## config.mk

```make
export PLATFORM = asap7
export DESIGN_NAME = ntt_bank_ctrl
export DESIGN_NICKNAME = d
export VERILOG_FILES = /design/src/rtl/ntt_bank_ctrl.sv
export SDC_FILE = /design/constraint.sdc
export NUM_CORES = 1
export LEC_CHECK = 0
export BUFFER_PORTS_ARGS = -buffer_cell BUFx2_ASAP7_75t_R
export CAP_MARGIN = 20
export CELL_PAD_IN_SITES_DETAIL_PLACEMENT = 1
export CELL_PAD_IN_SITES_GLOBAL_PLACEMENT = 1
export CORE_ASPECT_RATIO = 0.75
export CORE_MARGIN = 2
export CORE_UTILIZATION = 51
export CORNER = BC
export CTS_CLUSTER_DIAMETER = 40
export DETAILED_ROUTE_END_ITERATION = 7
export PLACE_DENSITY = 0.9
export SLEW_MARGIN = 0
export SYNTH_ARGS = -nofsm -noshare
export SYNTH_HDL_FRONTEND = slang
export SYNTH_SLANG_ARGS = --single-unit
```

## constraint.sdc

```tcl
# times in ps, capacitances in fF
create_clock -name clk -period 450 [get_ports clk]
set_input_delay 22.5 -clock clk [delete_from_list [all_inputs] [get_ports clk]]
set_output_delay 22.5 -clock clk [all_outputs]
set_load 1 [all_outputs]
```

## src/rtl/ntt_bank_ctrl.sv

```systemverilog
// Radix-2 in-place NTT stage sequencer for one coefficient bank.
// Latency: first read 1 cycle after start is accepted; write-back LAT+1 cycles after its read; done at 1+AW*(2**AW+LAT+1).
// No backpressure: issues one read per cycle, drains the write pipe between stages. Option macro: NTT_CTRL_INVERSE_EN (adds inv port).
module ntt_bank_ctrl #(
    parameter int AW  = 7,
    parameter int LAT = 4,
    parameter int SW  = 3
) (
    input  logic          clk,
    input  logic          rst,
    input  logic          start,
`ifdef NTT_CTRL_INVERSE_EN
    input  logic          inv,
`endif
    output logic          busy,
    output logic          done,
    output logic          ien,
    output logic          iren,
    output logic [AW-1:0] ra,
    output logic          iwen,
    output logic [AW-1:0] wa,
    output logic          bf_valid,
    output logic          bf_sel,
    output logic [SW-1:0] stage,
    output logic [AW-2:0] tw_idx
);

    typedef enum logic [1:0] {S_IDLE, S_RUN, S_DRAIN, S_DONE} state_t;

    localparam logic [AW-1:0] CNT_LAST   = {AW{1'b1}};
    localparam logic [AW-1:0] DRAIN_LAST = AW'(LAT);
    localparam logic [SW-1:0] STG_LAST   = SW'(AW-1);

    state_t        state_q, state_d;
    logic [AW-1:0] cnt_q, cnt_d;
    logic [SW-1:0] stg_q, stg_d;
    logic          inv_q;

    // Registered outputs: everything the bank sees comes straight from a flop.
    logic          iren_q, iren_d;
    logic [AW-1:0] ra_q, ra_d;
    logic          sel_q, sel_d;
    logic          busy_q, busy_d;
    logic          done_q, done_d;
    logic [SW-1:0] stage_q, stage_d;
    logic [AW-2:0] tw_q, tw_d;
    logic          bfv_q, bfs_q;
    logic [AW:0]   wpipe_q [LAT+1];

    // Butterfly address generation from the read counter: cnt = {pair, a/b select}.
    logic [AW-1:0] pair_w, half, hmask, k_w, a_w, addr_c, tw_full;
    logic [SW-1:0] h_sh, tw_sh;
    logic          sel_c;

`ifdef NTT_CTRL_INVERSE_EN
    // Inverse runs spans smallest-first; the twiddle stride shrinks as spans grow.
    always_ff @(posedge clk) begin
        if (rst)                            inv_q <= 1'b0;
        else if (state_q == S_IDLE && start) inv_q <= inv;
    end
`else
    assign inv_q = 1'b0;
`endif

    // Span and twiddle shift amounts for the current stage and direction.
    always_comb begin
        h_sh  = STG_LAST - stg_q;
        tw_sh = stg_q;
        if (inv_q) begin
            h_sh  = stg_q;
            tw_sh = STG_LAST - stg_q;
        end
    end

    // a = g*2h + k, b = a + h, with h a power of two so div/mod become masks.
    always_comb begin
        sel_c   = cnt_q[0];
        pair_w  = {1'b0, cnt_q[AW-1:1]};
        half    = AW'(1) << h_sh;
        hmask   = half - AW'(1);
        k_w     = pair_w & hmask;
        a_w     = ((pair_w & ~hmask) << 1) | k_w;
        addr_c  = sel_c ? (a_w | half) : a_w;
        tw_full = k_w << tw_sh;
    end

    // FSM state and counters.
    always_ff @(posedge clk) begin
        if (rst) begin
            state_q <= S_IDLE;
            cnt_q   <= '0;
            stg_q   <= '0;
        end else begin
            state_q <= state_d;
            cnt_q   <= cnt_d;
            stg_q   <= stg_d;
        end
    end

    // Next state plus the values the output flops will present next cycle.
    always_comb begin
        state_d = state_q;
        cnt_d   = cnt_q;
        stg_d   = stg_q;
        iren_d  = 1'b0;
        ra_d    = '0;
        sel_d   = 1'b0;
        busy_d  = 1'b0;
        done_d  = 1'b0;
        stage_d = '0;
        tw_d    = '0;
        case (state_q)
            S_IDLE: begin
                if (start) begin
                    state_d = S_RUN;
                    cnt_d   = '0;
                    stg_d   = '0;
                end
            end
            S_RUN: begin
                busy_d  = 1'b1;
                iren_d  = 1'b1;
                ra_d    = addr_c;
                sel_d   = sel_c;
                stage_d = stg_q;
                tw_d    = tw_full[AW-2:0];
                if (cnt_q == CNT_LAST) begin
                    state_d = S_DRAIN;
                    cnt_d   = '0;
                end else begin
                    cnt_d = cnt_q + AW'(1);
                end
            end
            S_DRAIN: begin
                // Stage barrier: wait for the last write-back before the next stage reads.
                busy_d  = 1'b1;
                stage_d = stg_q;
                if (cnt_q == DRAIN_LAST) begin
                    cnt_d = '0;
                    if (stg_q == STG_LAST) begin
                        state_d = S_DONE;
                    end else begin
                        stg_d   = stg_q + SW'(1);
                        state_d = S_RUN;
                    end
                end else begin
                    cnt_d = cnt_q + AW'(1);
                end
            end
            S_DONE: begin
                done_d  = 1'b1;
                state_d = S_IDLE;
            end
            default: state_d = S_IDLE;
        endcase
    end

    // Output registers; bf_valid/bf_sel lag the read by one cycle to meet registered bank Q.
    always_ff @(posedge clk) begin
        if (rst) begin
            iren_q  <= 1'b0;
            ra_q    <= '0;
            sel_q   <= 1'b0;
            busy_q  <= 1'b0;
            done_q  <= 1'b0;
            stage_q <= '0;
            tw_q    <= '0;
            bfv_q   <= 1'b0;
            bfs_q   <= 1'b0;
        end else begin
            iren_q  <= iren_d;
            ra_q    <= ra_d;
            sel_q   <= sel_d;
            busy_q  <= busy_d;
            done_q  <= done_d;
            stage_q <= stage_d;
            tw_q    <= tw_d;
            bfv_q   <= iren_q;
            bfs_q   <= sel_q;
        end
    end

    // Write-back pipe: the read strobe and address re-emerge LAT+1 cycles later.
    always_ff @(posedge clk) begin
        if (rst) begin
            for (int i = 0; i <= LAT; i++) wpipe_q[i] <= '0;
        end else begin
            wpipe_q[0] <= {iren_q, ra_q};
            for (int i = 1; i <= LAT; i++) wpipe_q[i] <= wpipe_q[i-1];
        end
    end

    assign iren     = iren_q;
    assign ra       = ra_q;
    assign iwen     = wpipe_q[LAT][AW];
    assign wa       = wpipe_q[LAT][AW-1:0];
    assign ien      = iren_q | wpipe_q[LAT][AW];
    assign busy     = busy_q;
    assign done     = done_q;
    assign bf_valid = bfv_q;
    assign bf_sel   = bfs_q;
    assign stage    = stage_q;
    assign tw_idx   = tw_q;

endmodule
```

# [After elaboration in Yosys (flattened, before gate mapping)]
# Memory sizes are Yosys's and may differ from the RTL's.
# Cells that the tools add are included.
[word_totals] regBits=34 ramBits=40 out_inout_bits=30 wordCells=76 memories=1
[mem_list] name="wpipe_q" depth=5 width=8 read_ports=5 rd_ports_with_merged_regs=0 wr=5 line_no="48" rtl="logic [AW:0] wpipe_q [LAT+1];"
[op_classes] add_sub_neg=4 eq_ne=10 shift=2 muxes=25 n_bitwise=13 n_reduce_logical=9
[op_table] operator="2-to-1 mux 8 bit" count=5
[op_table] operator="2-to-1 mux 7 bit" count=4
[op_table] operator="one-hot mux 7 bit (3 select lines)" count=1
[op_table] operator="OR 7 bit" count=2
[op_table] operator="2-to-1 mux 3 bit" count=3
[op_table] operator="2-to-1 mux 2 bit" count=4
[op_table] operator="inequality test 2 bit, second input constant" count=4
[op_table] operator="one-hot mux 2 bit (4 select lines)" count=1
[op_table] operator="adder 7 x 1 -> 7 bit, second input constant" count=1
[op_table] operator="AND 6 x 7 -> 7 bit" count=1
[op_table] operator="equality test 7 x 3 -> 1 bit, second input constant" count=1
[op_table] operator="equality test 7 bit, second input constant" count=1
[op_table] operator="left shift 1 x 3 -> 7 bit, first input constant" count=1
[op_table] operator="left shift 7 x 3 -> 6 bit" count=1
[op_table] operator="subtractor 7 x 1 -> 7 bit, second input constant" count=1
[op_table] operator="AND 6 bit" count=1
[op_table] operator="2-to-1 mux 1 bit" count=6
[op_table] operator="inverter 6 bit" count=1
[op_table] operator="OR 1 bit" count=6
[op_table] operator="one-hot mux 3 bit (2 select lines)" count=1
[op_table] operator="OR reduction 2 bit" count=3
[op_table] operator="equality test 2 bit, second input constant" count=2
[op_table] operator="AND reduction 4 bit" count=1
[op_table] operator="adder 3 x 1 -> 3 bit, second input constant" count=1
[op_table] operator="9 further kinds" count=10

# [Depth between registers and ports, before layout]
# Gate-level depths: netlist of run 1.
[depth] word_depth=8 mapped_depth=6 ltp_nobuf=5

# [Least setup slack after synthesis of run 1]
# No wires, ideal clock.
[synth_timing] kind="reg2reg" from="register state_q[1]" to="register tw_q[5] (netlist: tw_idx[5])" setup_ps=15.0 t_arrival_ps=164.9 setup_slack_ps=270.0 path_stages_with_launch=7 path_buffers=1 period_less_slack_ps=180.0 path_cell_list="DFFHQNx1 INVx2 OR3x1 INVx1 BUFx3 OA21x2 OA21x2"
[synth_between] elab_chain_len=3
[synth_lines] item="from (decl)" line_no="34" rtl="state_t state_q, state_d;"
[synth_lines] item="from (signal assigned)" line_no="94" rtl="state_q <= state_d;"
[synth_lines] item="equality test 2 x 1 -> 1 bit" line_no="112" rtl="case (state_q)"
[synth_lines] item="inverter 1 bit (no source line)"
[synth_lines] item="OR reduction 2 bit (no source line)"
[synth_lines] item="to (signal assigned)" line_no="177" rtl="tw_q <= tw_d;"
[synth_lines] item="to (decl)" line_no="46" rtl="logic [AW-2:0] tw_q, tw_d;"
# Every way passes these cells.
# A chain may end at the register's enable or synchronous reset.

# [Final worst setup path of run 1]
[layout_timing] from="register stg_q[0]" to="register tw_q[3] (netlist: tw_idx[3])"
[layout_between] elab_chain_len=5
[layout_lines] item="from (decl)" line_no="36" rtl="logic [SW-1:0] stg_q, stg_d;"
[layout_lines] item="from (signal assigned)" line_no="96" rtl="stg_q <= stg_d;"
[layout_lines] item="subtractor 3 bit"
[layout_lines] item="left shift 1 x 3 -> 7 bit" line_no="79" rtl="half = AW'(1) << h_sh;"
[layout_lines] item="subtractor 7 x 1 -> 7 bit" line_no="80" rtl="hmask = half - AW'(1);"
[layout_lines] item="AND 6 x 7 -> 7 bit" line_no="81" rtl="k_w = pair_w & hmask;"
[layout_lines] item="left shift 7 x 3 -> 6 bit *" line_no="84" rtl="tw_full = k_w << tw_sh;"
# Every way passes the cells marked *; elsewhere a longest branch is shown, timed or not.

==> results of run 1 <==
critical path: stages, from the launching register on:
cell and delay, ps:
DFFHQNx1 103, INVx1 50, OA211x2 48, OR3x1 21, AND4x1 13
repair_timing:
item / in CTS / in global routing
hold buffers: 1 / 0
hold endpoints to repair: 1 / 0
setup buffers: 0 / 0
routing by layer:
layer  track usage [%]  wire [um]
M7                   0          0
M6                   0          0
M5               1.242         14
M4               2.178         76
M3               11.31        393
M2               12.54        314
cell type report:
class                      count  area, um2
timing repair buffer          34      2.493
clock inverter                 4     0.9331
inverter                      46      2.027
multi-input combinational    173      17.93
tap                           58      1.691
sequential                    73      21.29
clock buffer                  12      1.968
fill                         569      34.54
cell families after synthesis:
| family | count (synthesis) | synth area share, % |
|---|---|---|
| simple gates | 112 | 23.95 |
| buf+inv | 74 | 9.762 |
| xor+xnor | 5 | 1.845 |
| flops | 73 | 48.98 |
| compound gates | 56 | 15.46 |
power groups by stage:
stage	sequential [mW]	combinational (mW)	clock [mW]
6_report	0.252	0.0296	0.233
5_1_grt	0.252	0.0311	0.242
4_1_cts	0.252	0.0298	0.234
3_5_place_dp	0.262	0.0295	0
3_3_place_gp	0.261	0.0290	0
2_1_floorplan	0.258	0.0284	0
how the worst max path moves through the flow:
stage / end / cells past startpoint / slack, ps
after floorplan: tw_idx[5] / 6 / 270
after global placement: tw_idx[3] / 4 / 221
after detailed placement: tw_idx[3] / 4 / 215
after CTS: tw_idx[3] / 4 / 218
after global routing: tw_idx[3] / 4 / 208
final: tw_idx[3] / 4 / 212
flip-flops by register name (all words and copies together) (netlist names):
signal   flops
stage        3
sel_q        1
ra           7
cnt_q        7
done         1
bf_sel       1
tw_idx       6
busy         1
iren         1
stg_q        3
state_q      2
wpipe_q     40
stage by stage:
stage                     hold WS [ps]  setup slack, ps  instances  power (mW)
after floorplan                  32.05            270.0        320      0.2868
after global placement           32.87            220.6        383      0.2905
after detailed placement         33.19            214.7        383      0.2910
after CTS                        9.807            218.3        400      0.5156
after global routing             9.954            207.7        400      0.5253
final                            9.861            212.4        400      0.5148
cells in the final DEF, fill, tap and decap left out, types with 2 or more instances in the layout:
| master | instances |
|---|---|
| BUFx2 | 42 |
| BUFx24 | 3 |
| NOR2x1 | 52 |
| AO221x1 | 7 |
| AO22x1 | 2 |
| AOI21x1 | 4 |
| OR2x2 | 7 |
| DFFHQNx1 | 73 |
| CKINVDCx6p67 | 2 |
| INVx6 | 2 |
| NAND2x1 | 12 |
| OA22x2 | 2 |
| OAI21x1 | 6 |
| AND4x1 | 7 |
| OR3x1 | 9 |
| OA21x2 | 9 |
| INVx1 | 45 |
| AOI22x1 | 2 |
| XNOR2x2 | 3 |
| OA211x2 | 11 |
| AND3x1 | 8 |
| XOR2x2 | 2 |
| AO21x1 | 9 |
| AND2x2 | 8 |
==> results.yml, run 1 <==
run_status:
  status: "finished clean"
worst_setup_path:
  critPathCaptureType: "flop"
  reg2reg_from: "stg_q[0]"
  cp-start-kind: "flop"
  rr_worst_depth: 4
  r2r-end: "tw_idx[3]"
  critical_path_required_ps: 503
  cp.arrival_ps: 290
  reg2reg_slack_ps: 212
  critPathKind: "reg -> reg"
  startpoint: "stg_q[0]"
  cp_max_fo: 26
clock_network:
  cts_tree: "built"
  h-tree-depth: 3
  clkSinkCount: 73
  clockBufferDepth: 2
  clk_pin_slew_worst_paths_ps: 35
  ctsResizeCount: 0
  insertion_delay_ps: 50
  clockRootBuffer: "BUFx2"
  cts_inserted_buffers: 9
timing:
  fmax_mhz: 4208
  finalCritPeriodShare_pct: 52.81
  tightest_slew_ps: 159.7
  slew_violations: 0
  setup_viol: 0
  fin_crit_ps: 237.6
  skew_ps: 5.231
  hold_viol_final: 0
  tns_ps: 0
  grt_setup_unrepaired: "false"
  maxSlewHeadroom_pct: 50.11
die:
  initial_core_util_pct: 52.45
  die-area_um2: 175.8
  die_h_um: 11.99
  die_w_um: 14.66
  rows: 29
  top_level_ports: 33
  core-area_um2: 82.87
final_layout:
  fin_nets: 340
  drive_gt1_share_pct: 29.24
  final_core_util_pct: 58.32
  syn_to_final_growth_pct: 11.20
  antenna_cells: 0
  final_area_um2: 48.33
synthesis:
  seq_area_frac_synth_pct: 48.98
  async_reset_ff_share_pct: 0
  synth_cell_type_count: 37
  yosys-top-cells-area: "DFFHQNx1 49%, NOR2x1 10%, INVx1 4.5%"
  synth.most_common_cell: "DFFHQNx1"
  synth_top_area_share_pct: 48.98
  yosysWarnings: 2
  synth_top_area_cell: "DFFHQNx1"
  syn_avg_cell_area_um2: 0.1358
  netlist_instances: 320
  ys_ff_latch: 73
  yosys-top-cells-count: "73 x DFFHQNx1, 52 x NOR2x1, 45 x INVx1, 24 x BUFx2, 12 x NAND2x1"
  synth_top_flop_cell: "DFFHQNx1"
  synth_nets: 323
  syn_area_um2: 43.46
power:
  p_leak_nw: 28.75
  ir_drop_mv: 5.180
  p_int_mw: 0.3862
  comb_power_share_pct: 5.8
  p_sw_mw: 0.1286
  clockPowerShare_pct: 45.3
  seq_power_share_pct: 48.9
  power_density_mw_per_mm2: 10650
  switching_share_pct: 24.98
hold_path:
  min_to: "tw_idx[4]"
  min_path_type: "in -> reg"
  worstHoldStart: "rst"
  holdPathStages: 4
drt:
  routed_wl_um: 798
  drtPass1Iterations: 4
  vias: 2655
  wl_per_cell_um: 1.995
  vias_per_cell: 6.638
  drc_errors: 0
  drtIter0Drc: 96
  ant_nets: 0
placement:
  placed_area_um2: 45.36
  gp_congestion: 0.5416
  place_hpwl_um: 567.3
  port_buffers: 32
flow_run:
  drv_cap: 0
grt:
  grt_pass1_vias: 2557
  grt_first_pass_wirelength_um: 1282
  grt_overflow_total: 0
  grt_max_degree: 50
  track_usage_pct: 5.629
Power figures use the tool's default switching activity.
==> inputs of run 2 (changes only) <==
Settings changed: CORE_UTILIZATION 51 to 42, PLACE_DENSITY 0.9 to 0.8.
Clock period 450 ps to 200 ps, I/O delays scaled along.
==> run 2 against run 1 <==
  * Sequential share of layout area decreased by 0.63 points
  * Core utilization decreased by 9.7 points
  * Via count decreased by 1.5%
  * Cell area increased by 1.4%
  * Register-to-register slack got worse by 190 ps
  * Final cell count increased by 5.5%
  * Setup slack got worse by 190 ps
  * Fmax increased by 30%
  * Clock skew decreased by 2.2 ps
  * Sequential power increased by 120%
  * Flip-flop and latch count unchanged
  * Critical path type unchanged
  * Largest cell class unchanged
  * Largest power group unchanged
==> results.yml, run 2 (synthesis gave the netlist of run 1 again) <==
worst_setup_path:
  reg2reg_from: "cnt_q[0]"
  startpoint: "cnt_q[0]"
  critPathKind: "reg -> reg"
  cp.arrival_ps: 229
  cp-start-kind: "flop"
  critical_path_required_ps: 246
  critPathCaptureType: "flop"
  cp_max_fo: 6
clock_network:
  clockBufferDepth: 2
  cts_setup_buffers: 0
  clkSinkCount: 73
  ctsResizeCount: 0
  clk_pin_slew_worst_paths_ps: 19
  cts_tree: "built"
  h-tree-depth: 3
  insertion_delay_ps: 47
  cts_inserted_buffers: 9
  holdBufCountCts: 1
  clockRootBuffer: "BUFx4"
placement:
  dp_cells: 405
  port_buffers: 32
  place_hpwl_um: 562.7
  gp_congestion: 0.5385
hold_path:
  min_path_type: "in -> reg"
  worstHoldStart: "start"
grt:
  grt_max_degree: 49
  track_usage_pct: 4.680
  grt_pass1_vias: 2483
  grt_overflow_total: 0
  grt_first_pass_wirelength_um: 1208
final_layout:
  mostFrequentLayoutCell: "DFFHQNx1"
  final_cells: 422
  num-fill-cells: 635
  layout_common_cells: "73 x DFFHQNx1, 52 x NOR2x1, 45 x INVx1"
  top_register: "wpipe_q"
  syn_to_final_growth_pct: 12.81
  largest_reg_flops: 40
  drive_gt1_share_pct: 32.40
  multiInputGateArea_um2: 17.93
  seqCellArea_um2: 21.29
  antenna_cells: 0
  fin_nets: 356
timing:
  setup_viol: 0
  fin_crit_ps: 182.3
  tns_ps: 0
  tightest_slew_ps: 117.3
  skew_ps: 3.040
  slew_violations: 0
  maxSlewHeadroom_pct: 63.33
  grt_setup_unrepaired: "false"
  finalCritPeriodShare_pct: 91.15
  fmax_mhz: 5485
  hold_viol_final: 0
power:
  comb_power_share_pct: 7.4
  ir_drop_mv: 5.024
  clockPowerShare_pct: 37.7
  switching_share_pct: 26.25
  power_density_mw_per_mm2: 20850
  p_int_mw: 0.7538
  p_sw_mw: 0.2683
  seq_power_share_pct: 54.9
  p_leak_nw: 30.15
die:
  core-area_um2: 100.8
  initial_core_util_pct: 43.13
  die_h_um: 12.81
  top_level_ports: 33
  die-area_um2: 201.7
  rows: 32
  die_w_um: 15.75
run_status:
  status: "finished clean"
drt:
  vias_per_cell: 6.197
  ant_nets: 0
  vias: 2615
  drt-m2-wl_um: 333
  drtIter0Drc: 87
  drc_errors: 0
  wl_m4_um: 59
  wl_m3_um: 329
  drtPass1Iterations: 2
  wl_per_cell_um: 1.761
  routed_wl_um: 743
flow_run:
  drv_cap: 0
## run 2: worst paths after layout
kind / to / slack [ps] / depth (start not counted)
max: cnt_q[3] / 18 / 4
min: cnt_q[1] / 4 / 4
max reg2reg: cnt_q[3] / 18 / 4
min reg2reg: wpipe_q[0][22] / 31 / 1
## run 2: worst max-delay path, cell delays in order, from the launching register on
cell and delay, ps:
DFFHQNx1 53, OR3x1 32, OR5x1 40, AO22x2 27, OA221x2 28
## run 2: routing by layer
metal | up-vias | track usage, %
M6 | 0 | 0
M1 | 1095 | -
M2 | 1395 | 10.91
M5 | 2 | 1.299
M7 | - | 0
M3 | 104 | 8.420
M4 | 19 | 2.293
## run 2: stage by stage
step / worst slack (ps) / hold slack, ps / utilization [%] / cell area [um2] / total power, mW
after detailed placement: 17.07 / 33.18 / 46.63 / 46.99 / 0.6583
final: 17.70 / 3.818 / 48.65 / 49.03 / 1.022
after floorplan: 20.03 / 19.55 / - / 43.46 / 0.6452
after global placement: 22.62 / 32.94 / 46.63 / 46.99 / 0.6578
after CTS: 19.40 / 2.196 / 48.65 / 49.03 / 1.032
after global routing: 15.33 / 2.709 / 48.65 / 49.03 / 1.050
## run 2: power groups by stage
stage | Combinational (mW) | Clock, mW | Sequential [mW]
after floorplan | 0.0638 | 0 | 0.581
after detailed placement | 0.0755 | 0 | 0.583
after global routing | 0.0797 | 0.409 | 0.561
final | 0.0757 | 0.385 | 0.561
after CTS | 0.0760 | 0.394 | 0.561
after global placement | 0.0750 | 0 | 0.583
## run 2: final cells by class
class,count,share of cell area [%]
clock buffer,10,2.349
clock inverter,6,1.665
inverter,46,4.133
multi-input combinational,173,36.57
sequential,73,43.41
tap,64,3.806
timing repair buffer,50,8.058
==> inputs of run 3 (changes only) <==
Settings changed: MAX_ROUTING_LAYER set to M5, TNS_END_PERCENT set to 30.
==> run 3 against run 2 <==
  * Clock power rose by 8.6%
  * Cell area is 0.39% higher
  * Core utilization increased by 0.19 points
  * Via count down 1.6%
  * Clock skew decreased by 0.16 ps
  * Critical path depth is the same
  * Die area stayed put
  * Total power rose by 3.3%
  * Sequential share of layout area decreased by 0.17 points
  * Wire length decreased by 2.0%
  * Largest power group unchanged
==> results.yml, run 3 (synthesis gave the netlist of run 1 again) <==
timing:
  hold_viol_final: 0
  slew_violations: 0
  timing.final.ws_setup_ps: 21.42
  tightest_slew_ps: 112.5
  fin_hold_ws_ps: 4.312
  skew_ps: 2.883
  tns_ps: 0
  finalCritPeriodShare_pct: 89.29
  fin_crit_ps: 178.6
  fmax_mhz: 5600
  setup_viol: 0
  grt_setup_unrepaired: "false"
  maxSlewHeadroom_pct: 64.85
drt:
  drc_errors: 0
  ant_nets: 0
  routed_wl_um: 728
  wl_m4_um: 55
  wl_per_cell_um: 1.725
  drtPass1Iterations: 3
  drt-m2-wl_um: 340
  wl_m3_um: 312
  vias_per_cell: 6.097
  drtIter0Drc: 65
  vias: 2573
final_layout:
  syn_to_final_growth_pct: 13.25
  antenna_cells: 0
  num-fill-cells: 658
  multiInputGateArea_um2: 17.93
  largest_reg_flops: 40
  top_register: "wpipe_q"
  final_cells: 422
  final_core_util_pct: 48.84
  final_area_um2: 49.22
  drive_gt1_share_pct: 32.40
  seqCellArea_um2: 21.29
  layout_common_cells: "73 x DFFHQNx1, 52 x NOR2x1, 45 x INVx1"
  fin_nets: 356
  mostFrequentLayoutCell: "DFFHQNx1"
worst_setup_path:
  cp_max_fo: 6
  cp-start-kind: "flop"
  critical_path_required_ps: 246
  critPathCaptureType: "flop"
  critPathKind: "reg -> reg"
  cp.arrival_ps: 224
grt:
  grt_max_degree: 49
  grt_pass1_vias: 2468
  grt_first_pass_wirelength_um: 1178
  track_usage_pct: 5.915
  grt_overflow_total: 0
power:
  p_leak_nw: 30.35
  fin_total_pwr_mw: 1.056
  ir_drop_mv: 4.861
  power_density_mw_per_mm2: 21450
flow_run:
  drv_cap: 0
die:
  die-area_um2: 201.7
  top_level_ports: 33
  initial_core_util_pct: 43.13
  rows: 32
  core-area_um2: 100.8
  die_h_um: 12.81
  die_w_um: 15.75
placement:
  preCtsSetupSlack_ps: 18.33
  place_hpwl_um: 554
  gp_congestion: 0.6067
  dp_cells: 405
  placed_area_um2: 46.99
  port_buffers: 32
hold_path:
  min_path_type: "in -> reg"
clock_network:
  clockRootBuffer: "BUFx4"
  insertion_delay_ps: 47
  clockBufferDepth: 2
  cts_inserted_buffers: 9
  clkSinkCount: 73
  clk_pin_slew_worst_paths_ps: 18
  cts_tree: "built"
  h-tree-depth: 3
run_status:
  status: "finished clean"
## run 3: final timing paths
path / depth (start not counted) / slack, ps / start / to
max reg2reg: 4 / 21 / cnt_q[0] / cnt_q[3]
min reg2reg: 1 / 31 / wpipe_q[0][2] / wpipe_q[0][10]
max: 4 / 21 / cnt_q[0] / cnt_q[3]
min: 4 / 4 / start / cnt_q[1]
## run 3: worst max-delay path, stage by stage (launching register included)
cell      delay (ps)
DFFHQNx1          52
OR3x1             31
OR5x1             40
AO22x2            27
OA221x2           28
## run 3: where the power goes
group          switching, mW  internal [mW]
Sequential           0.00549          0.556
Combinational         0.0428         0.0327
Clock                  0.207          0.211
## run 3: area by class of cell
cell class | count | share of cell area, %
inverter | 46 | 4.117
clock buffer | 12 | 3.229
multi-input combinational | 173 | 36.43
timing repair buffer | 50 | 8.027
tap | 64 | 3.791
clock inverter | 4 | 1.155
sequential | 73 | 43.25
## run 3: per-layer routing
layer	vias up	part of all wire (%)	track usage, %
M1	1095	-	-
M2	1375	47	10.43
M3	78	43	8.073
M4	25	7.6	2.450
M5	0	2.6	1.360
M6	0	0	-
M7	-	0	-
## run 3: what timing repair did
item / CTS / global route
endpoints found under the hold margin: 5 / 0
setup buffers: 0 / 0
hold buffers: 1 / 0
endpoints found under the setup margin: 0 / 0
gates resized for setup: 0 / 0
